### src/rtl/des_pkg.sv
`default_nettype none
// ============================================================================
// Module   : des_pkg
// Purpose  : DES key-schedule tables (PC-1, PC-2, shift schedule), FSM state
//            encoding and 28-bit half rotators.
// Revision : 1.0 - initial release
// ============================================================================
package des_pkg;

    localparam logic [0:0] c_ST_IDLE = 1'b0;
    localparam logic [0:0] c_ST_RUN  = 1'b1;

    // Entries are 1-based FIPS 46-3 bit positions (bit 1 = MSB).
    localparam int c_PC1 [56] = '{
        57, 49, 41, 33, 25, 17,  9,
         1, 58, 50, 42, 34, 26, 18,
        10,  2, 59, 51, 43, 35, 27,
        19, 11,  3, 60, 52, 44, 36,
        63, 55, 47, 39, 31, 23, 15,
         7, 62, 54, 46, 38, 30, 22,
        14,  6, 61, 53, 45, 37, 29,
        21, 13,  5, 28, 20, 12,  4
    };

    localparam int c_PC2 [48] = '{
        14, 17, 11, 24,  1,  5,
         3, 28, 15,  6, 21, 10,
        23, 19, 12,  4, 26,  8,
        16,  7, 27, 20, 13,  2,
        41, 52, 31, 37, 47, 55,
        30, 40, 51, 45, 33, 48,
        44, 49, 39, 56, 34, 53,
        46, 42, 50, 36, 29, 32
    };

    // Index 0 holds shift[1].
    localparam int c_SHIFT [16] = '{1, 1, 2, 2, 2, 2, 2, 2, 1, 2, 2, 2, 2, 2, 2, 1};

    function automatic logic [27:0] rotl28(input logic [27:0] x, input int n);
        return (n == 2) ? {x[25:0], x[27:26]} : {x[26:0], x[27]};
    endfunction

    function automatic logic [27:0] rotr28(input logic [27:0] x, input int n);
        return (n == 2) ? {x[1:0], x[27:2]} : {x[0], x[27:1]};
    endfunction

endpackage
`default_nettype wire

### src/rtl/des_pc2.sv
`default_nettype none
// ============================================================================
// Module   : des_pc2
// Purpose  : Combinational PC-2 permutation, 56-bit C||D -> 48-bit subkey.
// Revision : 1.0 - initial release
// ============================================================================
module des_pc2
    import des_pkg::*;
(
    input  logic [55:0] i_cd,
    output logic [47:0] o_subkey
);

    generate
        for (genvar i = 0; i < 48; i++) begin : g_pc2
            assign o_subkey[47-i] = i_cd[56-c_PC2[i]];
        end
    endgenerate

    // FIPS bits 9,18,22,25,35,38,43,54 are dropped by PC-2.
    logic w_unused_cd;
    assign w_unused_cd = ^{i_cd[47], i_cd[38], i_cd[34], i_cd[31],
                           i_cd[21], i_cd[18], i_cd[13], i_cd[2]};

endmodule
`default_nettype wire

### src/rtl/des_key_schedule.sv
`default_nettype none
// ============================================================================
// Module   : des_key_schedule
// Purpose  : Sequential DES key schedule; emits K1..K16 (or K16..K1 when the
//            DES_KS_DECRYPT_EN macro is defined and decrypt=1) via valid/next.
// Revision : 1.0 - initial release
// ============================================================================
module des_key_schedule
    import des_pkg::*;
(
    input  logic        clk,
    input  logic        rst,
    input  logic        load,
    input  logic [63:0] key,
    input  logic        decrypt,
    input  logic        next,
    output logic [47:0] subkey,
    output logic        subkey_valid,
    output logic [3:0]  round,
    output logic        busy,
    output logic        done
);

    logic [0:0]  r_state, w_state_nxt;
    logic [27:0] r_c, r_d, w_c_nxt, w_d_nxt;
    logic [3:0]  r_round, w_round_nxt, w_round_inc;
    logic        r_done, w_done_nxt;
    logic        w_dir_in, w_dir, w_last;
    logic [55:0] w_pc1;

    // Key bit p (1-based, MSB first) lives at key[64-p].
    generate
        for (genvar i = 0; i < 56; i++) begin : g_pc1
            assign w_pc1[55-i] = key[64-c_PC1[i]];
        end
    endgenerate

    logic w_unused_parity;
    assign w_unused_parity = ^{key[56], key[48], key[40], key[32],
                               key[24], key[16], key[8],  key[0]};

`ifdef DES_KS_DECRYPT_EN
    logic r_dir;
    assign w_dir_in = decrypt;
    assign w_dir    = r_dir;

    always_ff @(posedge clk) begin
        if (rst) begin
            r_dir <= 1'b0;
        end else if (r_state == c_ST_IDLE && load) begin
            r_dir <= decrypt;
        end
    end
`else
    logic w_unused_decrypt;
    assign w_unused_decrypt = decrypt;
    assign w_dir_in = 1'b0;
    assign w_dir    = 1'b0;
`endif

    assign w_round_inc = r_round + 4'd1;
    assign w_last      = w_dir ? (r_round == 4'd0) : (r_round == 4'd15);

    always_comb begin
        w_state_nxt = r_state;
        w_c_nxt     = r_c;
        w_d_nxt     = r_d;
        w_round_nxt = r_round;
        w_done_nxt  = 1'b0;
        case (r_state)
            c_ST_IDLE: begin
                if (load) begin
                    w_state_nxt = c_ST_RUN;
                    if (w_dir_in) begin
                        // C16 = C0, so K16 comes straight from PC-1.
                        w_c_nxt     = w_pc1[55:28];
                        w_d_nxt     = w_pc1[27:0];
                        w_round_nxt = 4'd15;
                    end else begin
                        w_c_nxt     = rotl28(w_pc1[55:28], c_SHIFT[0]);
                        w_d_nxt     = rotl28(w_pc1[27:0], c_SHIFT[0]);
                        w_round_nxt = 4'd0;
                    end
                end
            end
            c_ST_RUN: begin
                if (next) begin
                    if (w_last) begin
                        w_state_nxt = c_ST_IDLE;
                        w_done_nxt  = 1'b1;
                        w_round_nxt = 4'd0;
                    end
`ifdef DES_KS_DECRYPT_EN
                    else if (w_dir) begin
                        w_c_nxt     = rotr28(r_c, c_SHIFT[r_round]);
                        w_d_nxt     = rotr28(r_d, c_SHIFT[r_round]);
                        w_round_nxt = r_round - 4'd1;
                    end
`endif
                    else begin
                        w_c_nxt     = rotl28(r_c, c_SHIFT[w_round_inc]);
                        w_d_nxt     = rotl28(r_d, c_SHIFT[w_round_inc]);
                        w_round_nxt = w_round_inc;
                    end
                end
            end
            default: w_state_nxt = c_ST_IDLE;
        endcase
    end

    always_ff @(posedge clk) begin
        if (rst) begin
            r_state <= c_ST_IDLE;
            r_c     <= '0;
            r_d     <= '0;
            r_round <= '0;
            r_done  <= 1'b0;
        end else begin
            r_state <= w_state_nxt;
            r_c     <= w_c_nxt;
            r_d     <= w_d_nxt;
            r_round <= w_round_nxt;
            r_done  <= w_done_nxt;
        end
    end

    des_pc2 u_pc2 (
        .i_cd     ({r_c, r_d}),
        .o_subkey (subkey)
    );

    assign subkey_valid = (r_state == c_ST_RUN);
    assign busy         = (r_state == c_ST_RUN);
    assign round        = r_round;
    assign done         = r_done;

endmodule
`default_nettype wire

### config.mk
export PLATFORM = asap7
export DESIGN_NAME = des_key_schedule
export DESIGN_NICKNAME = d
export VERILOG_FILES = /design/src/rtl/des_pkg.sv /design/src/rtl/des_pc2.sv /design/src/rtl/des_key_schedule.sv
export SDC_FILE = /design/constraint.sdc
export NUM_CORES = 1
export LEC_CHECK = 0
export ABC_AREA = 1
export ABC_CLOCK_PERIOD_IN_PS = 298
export BUFFER_PORTS_ARGS = -buffer_cell BUFx2_ASAP7_75t_R
export CORE_UTILIZATION = 55
export CORNER = TC
export CTS_CLUSTER_SIZE = 10
export DETAILED_ROUTE_END_ITERATION = 8
export HOLD_SLACK_MARGIN = 5.0
export PLACE_DENSITY = 0.89
export SETUP_SLACK_MARGIN = 15.0
export SYNTH_ARGS = -nofsm -noshare
export SYNTH_HDL_FRONTEND = slang
export SYNTH_SLANG_ARGS = --single-unit
### constraint.sdc
# times in ps, capacitances in fF
create_clock -name clk -period 298 [get_ports clk]
set_input_delay 59.6 -clock clk [delete_from_list [all_inputs] [get_ports clk]]
set_output_delay 59.6 -clock clk [all_outputs]
set_load 5 [all_outputs]
==> results of run 1 <==
==> registers in the layout, indices dropped and copies added, names as in the netlist <==
signal  cells
round       4
done        1
r_c        28
busy        1
r_d        28
==> layout by cell type, fill, tap and decap left out, drive strengths merged <==
cell	count
AND2	2
AOI21	171
OA211	1
AOI211	56
BUF	154
OA21	1
OR4	1
DFFHQN	62
OAI21	113
INV	66
AO21	5
NAND2	6
AO22	1
NOR2	4
AND3	2
==> final timing paths <==
check	startpoint	end	slack, ps	cells after the start
worst max-delay path	round[1]	r_c[7]	17	7
worst min-delay path	rst	busy	9	2
worst max register to register	round[1]	r_c[7]	17	7
worst min register to register	r_c[19]	r_c[19]	77	3
==> per-layer routing <==
layer,up-vias,global-route usage [%]
M1,2118,-
M2,2936,22.41
M3,322,19.55
M6,0,0
M7,-,0
M5,0,3.740
M4,78,3.397
==> logic make-up after synthesis <==
logic type	count (synthesis)	synth area share, %
flops	62	23.64
buf+inv	177	17.24
simple gates	15	1.964
compound gates	348	57.16
==> stage by stage <==
| stage | instances | hold slack, ps | power, uW |
|---|---|---|---|
| floorplan | 602 | 54.31 | 559.2 |
| global placement | 715 | 76.17 | 582.5 |
| detailed placement | 715 | 77.69 | 587.6 |
| CTS | 731 | 6.656 | 801.7 |
| global route | 731 | 5.278 | 823.7 |
| finish | 731 | 8.794 | 797.9 |
==> worst max-delay path, cell delays in order (launching register included) <==
cell,delay (ps)
DFFHQNx1,71
NOR2x2,27
AOI21x1,25
NAND2x1,15
BUFx10,41
AOI21x1,29
OAI21x1,16
AOI21x1,16
==> area by class of cell <==
type	count	area, um2
clock buffer	16	2.085
fill	663	53.52
inverter	66	3.076
multi-input combinational	363	45.23
sequential	62	18.11
tap	86	2.508
timing repair buffer	138	11.52
==> power breakdown <==
part           total (uW)  internal [uW]  switching, uW
clock                 221            128           93.1
sequential            307            279           28.6
combinational         269           88.1            181
==> impl_metrics.env, run 1 <==
export IMPL_grt_pass1_vias=5357
export IMPL_clock_latency_ps=63
export IMPL_synth_async_sr_flop_share_pct=0
export IMPL_power_density_nw_per_um2=9669
export IMPL_fin_setup_tns_ps=0
export IMPL_drv_slew=0
export IMPL_setup_ws_ps=17.17
export IMPL_yosys_top_cells_area="AOI21x1 26%, DFFHQNx1 24%, OAI21x1 17%"
export IMPL_grt_max_degree=57
export IMPL_core_um2=136.0
export IMPL_cts_resized=0
export IMPL_grt_ovfl_total=0
export IMPL_dieArea_um2=190.2
export IMPL_port_buffers=114
export IMPL_synth_most_common_cell="AOI21x1"
export IMPL_avgSynthCellArea_um2=0.1270
export IMPL_wl_m2_um=563
export IMPL_wl_per_cell_um=2.085
export IMPL_slew_headroom_pct=46.97
export IMPL_clkTransAtPathRegs_ps=20
export IMPL_route_m3_wl_um=750
export IMPL_rows=43
export IMPL_antenna_cells=0
export IMPL_leakage_uw=0.06253
export IMPL_gp_congestion=0.5298
export IMPL_die_x_um=13.79
export IMPL_crit_type="reg2reg"
export IMPL_synth_cell_types=23
export IMPL_clock_fmax_ghz=3.561
export IMPL_initial_core_util_pct=56.21
export IMPL_hpwl_mm=1.110
export IMPL_cts_tree="built"
export IMPL_ir_drop_v=0.004029
export IMPL_drive_above_1_share_pct=26.36
export IMPL_root_buffer="BUFx4"
export IMPL_cap_violations=0
export IMPL_syn_nets=671
export IMPL_syn_to_final_growth_pct=7.912
export IMPL_endpoint_kind="flip-flop"
export IMPL_yosysWarnings=1
export IMPL_fin_skew_ps=3.391
export IMPL_cts_sinks=62
export IMPL_rsz0062_at_grt="no"
export IMPL_cts_buffers=9
export IMPL_post_synth_top_area_cell="AOI21x1"
export IMPL_synth_seq_area_share_pct=23.64
export IMPL_hp_class="in2reg"
export IMPL_cts_max_path_buffers=2
export IMPL_drc_errors=0
export IMPL_setup_viol=0
export IMPL_firstDrtPassIters=3
export IMPL_wl_m4_um=143
export IMPL_ctsHoldBuffers=0
export IMPL_top_layer_used="M5"
export IMPL_hold_violations=0
export IMPL_ys_ff_latch=62
export IMPL_synthFlopType="DFFHQNx1"
export IMPL_grt_first_pass_wirelength_mm=2.526
export IMPL_pre_cts_ws_ps=25.44
export IMPL_worstSetupStartpointType="flip-flop"
export IMPL_htree_levels=3
export IMPL_period_needed_ps=280.8
export IMPL_synthCells=602
export IMPL_grt_usage_pct=10.06
export IMPL_cp_arrival_ps=331
export IMPL_place_area_um2=80.44
export IMPL_syn_cell_area_um2=76.47
export IMPL_routed_via_count=5454
export IMPL_initialDrtViolationCount=122
export IMPL_viasPerCell=7.461
export IMPL_critPathMaxFanout=56
export IMPL_fp_dieH_um=13.79
export IMPL_ant_nets=0
export IMPL_num_nets_final=709
export IMPL_yosysTopAreaCellShare_pct=26.08
export IMPL_postCtsSetupBuffers=0
export IMPL_worst_slew_pin_slew_ps=169.7
export IMPL_pin_count=124
export IMPL_status="completed"
export IMPL_design_area_um2=82.52
export IMPL_drt_wl_total_mm=1.524
export IMPL_synth_commonest_cells="171 x AOI21x1, 113 x OAI21x1, 69 x BUFx2"
export IMPL_finalCritPeriodShare_pct=94.24
export IMPL_crit_required_ps=348
export IMPL_final_util_pct=60.66
Note: power is estimated with default switching activity, not from simulation.
==> run 2: changes to the inputs <==
CORE_ASPECT_RATIO = 0.7   (was unset)
CORE_MARGIN = 0.5   (was unset)
==> impl_metrics.env, run 2 (synthesis gave the netlist of run 1 again) <==
export IMPL_status="completed"
export IMPL_cts_tree="built"
export IMPL_syn_to_final_growth_pct=6.502
export IMPL_fillers=687
export IMPL_ir_drop_v=0.002641
export IMPL_cap_violations=0
export IMPL_drv_slew=0
export IMPL_fin_setup_tns_ps=0
export IMPL_leakage_uw=0.06137
export IMPL_hpwl_mm=1.050
export IMPL_dieArea_um2=164.0
export IMPL_drc_errors=0
export IMPL_drive_above_1_share_pct=26.47
export IMPL_rsz0062_at_grt="no"
export IMPL_grt_usage_pct=11.74
export IMPL_period_needed_ps=286.2
export IMPL_drt_wl_total_mm=1.520
export IMPL_initialDrtViolationCount=60
export IMPL_hp_class="in2reg"
export IMPL_grt_first_pass_wirelength_mm=2.523
export IMPL_gp_congestion=0.5626
export IMPL_power_density_nw_per_um2=8895
export IMPL_htree_levels=3
export IMPL_grt_max_degree=61
export IMPL_viasPerCell=7.866
export IMPL_clock_latency_ps=62
export IMPL_fp_dieH_um=10.87
export IMPL_cts_max_path_buffers=2
export IMPL_core_um2=136.5
export IMPL_antenna_cells=0
export IMPL_wl_per_cell_um=2.117
export IMPL_crit_required_ps=355
export IMPL_ant_nets=0
export IMPL_crit_type="reg2reg"
export IMPL_grt_pass1_vias=5364
export IMPL_fin_skew_ps=3.440
export IMPL_finalCritPeriodShare_pct=96.05
export IMPL_critPathMaxFanout=56
export IMPL_setup_viol=0
export IMPL_fin_cells=718
export IMPL_worstSetupStartpointType="flip-flop"
export IMPL_layout_common_cells="171 x AOI21x1, 115 x BUFx2, 113 x OAI21x1"
export IMPL_placedCellCount=695
export IMPL_initial_core_util_pct=56.04
export IMPL_cts_buffers=9
export IMPL_layout_commonest_cell="AOI21x1"
export IMPL_grt_ovfl_total=0
export IMPL_port_buffers=114
export IMPL_die_x_um=15.09
export IMPL_worst_slew_pin_slew_ps=171.0
export IMPL_clock_fmax_ghz=3.494
export IMPL_firstDrtPassIters=3
export IMPL_cts_sinks=62
export IMPL_clkTransAtPathRegs_ps=19
export IMPL_endpoint_kind="flip-flop"
export IMPL_root_buffer="BUFx4"
export IMPL_routed_via_count=5648
export IMPL_rows=36
export IMPL_cp_arrival_ps=343
export IMPL_pin_count=124
export IMPL_num_nets_final=715
export IMPL_slew_headroom_pct=46.56
export IMPL_hold_violations=0
run 2: final timing paths:
check | slack [ps] | cells past startpoint | to | startpoint
worst max-delay path | 12 | 6 | r_c[9] | round[0]
worst min-delay path | 12 | 2 | busy | rst
worst max register to register | 12 | 6 | r_c[9] | round[0]
worst min register to register | 76 | 3 | r_c[19] | r_c[17]
run 2: where the power goes:
| group | switching [uW] | leakage, uW | internal, uW |
|---|---|---|---|
| sequential | 28.8 | 0.0141 | 279 |
| combinational | 183 | 0.0460 | 91.5 |
| clock | 81.2 | 0.00121 | 60.9 |
| total | 293 | 0.0614 | 431 |
run 2: through the flow:
| step | area, um2 | util [%] | worst slack [ps] | total power (uW) | hold WS, ps |
|---|---|---|---|---|---|
| after detailed placement | 79.21 | 58.04 | 23.96 | 584.7 | 79.20 |
| after global routing | 81.44 | 59.68 | 15.34 | 748.1 | 6.750 |
| final | 81.44 | 59.68 | 11.76 | 724.4 | 11.63 |
| after CTS | 80.32 | 58.86 | 15.35 | 719.4 | 8.921 |
| after floorplan | 76.47 | - | 46.00 | 559.2 | 54.31 |
| after global placement | 79.21 | 58.04 | 28.48 | 579.6 | 77.87 |
run 2: area by class of cell:
class	instances	area (um2)	area share (%)
Clock buffer	11	1.064	1.307
Inverter	66	3.149	3.867
Multi-Input combinational cell	363	45.23	55.53
Sequential cell	62	18.11	22.23
Tap cell	72	2.100	2.578
Timing Repair Buffer	144	11.80	14.48
run 2: what timing repair did:
action / 4_1_cts / 5_1_grt
setup buffers: 0 / 12
endpoints found under the setup margin: 2 / 7
hold buffers: 0 / 0
resized for setup: 3 / 3
cloned: 0 / 0
run 2: worst max-delay path, stage by stage (launching register included):
cell	delay, ps
DFFHQNx1	71
AND2x2	34
NAND2x1	17
BUFx8	44
AOI211x1	45
OAI21x1	21
AOI21x1	12
run 2: metal layers:
metal / share of wire, % / vias to the layer above / wire (um) / track usage (%)
M1: - / 2125 / - / -
M2: 40 / 3043 / 605 / 27.95
M3: 47 / 394 / 713 / 22.28
M4: 10 / 86 / 155 / 4.584
M5: 3.0 / 0 / 46 / 2.486
M6: 0 / 0 / 0 / 0
M7: 0 / - / 0 / 0
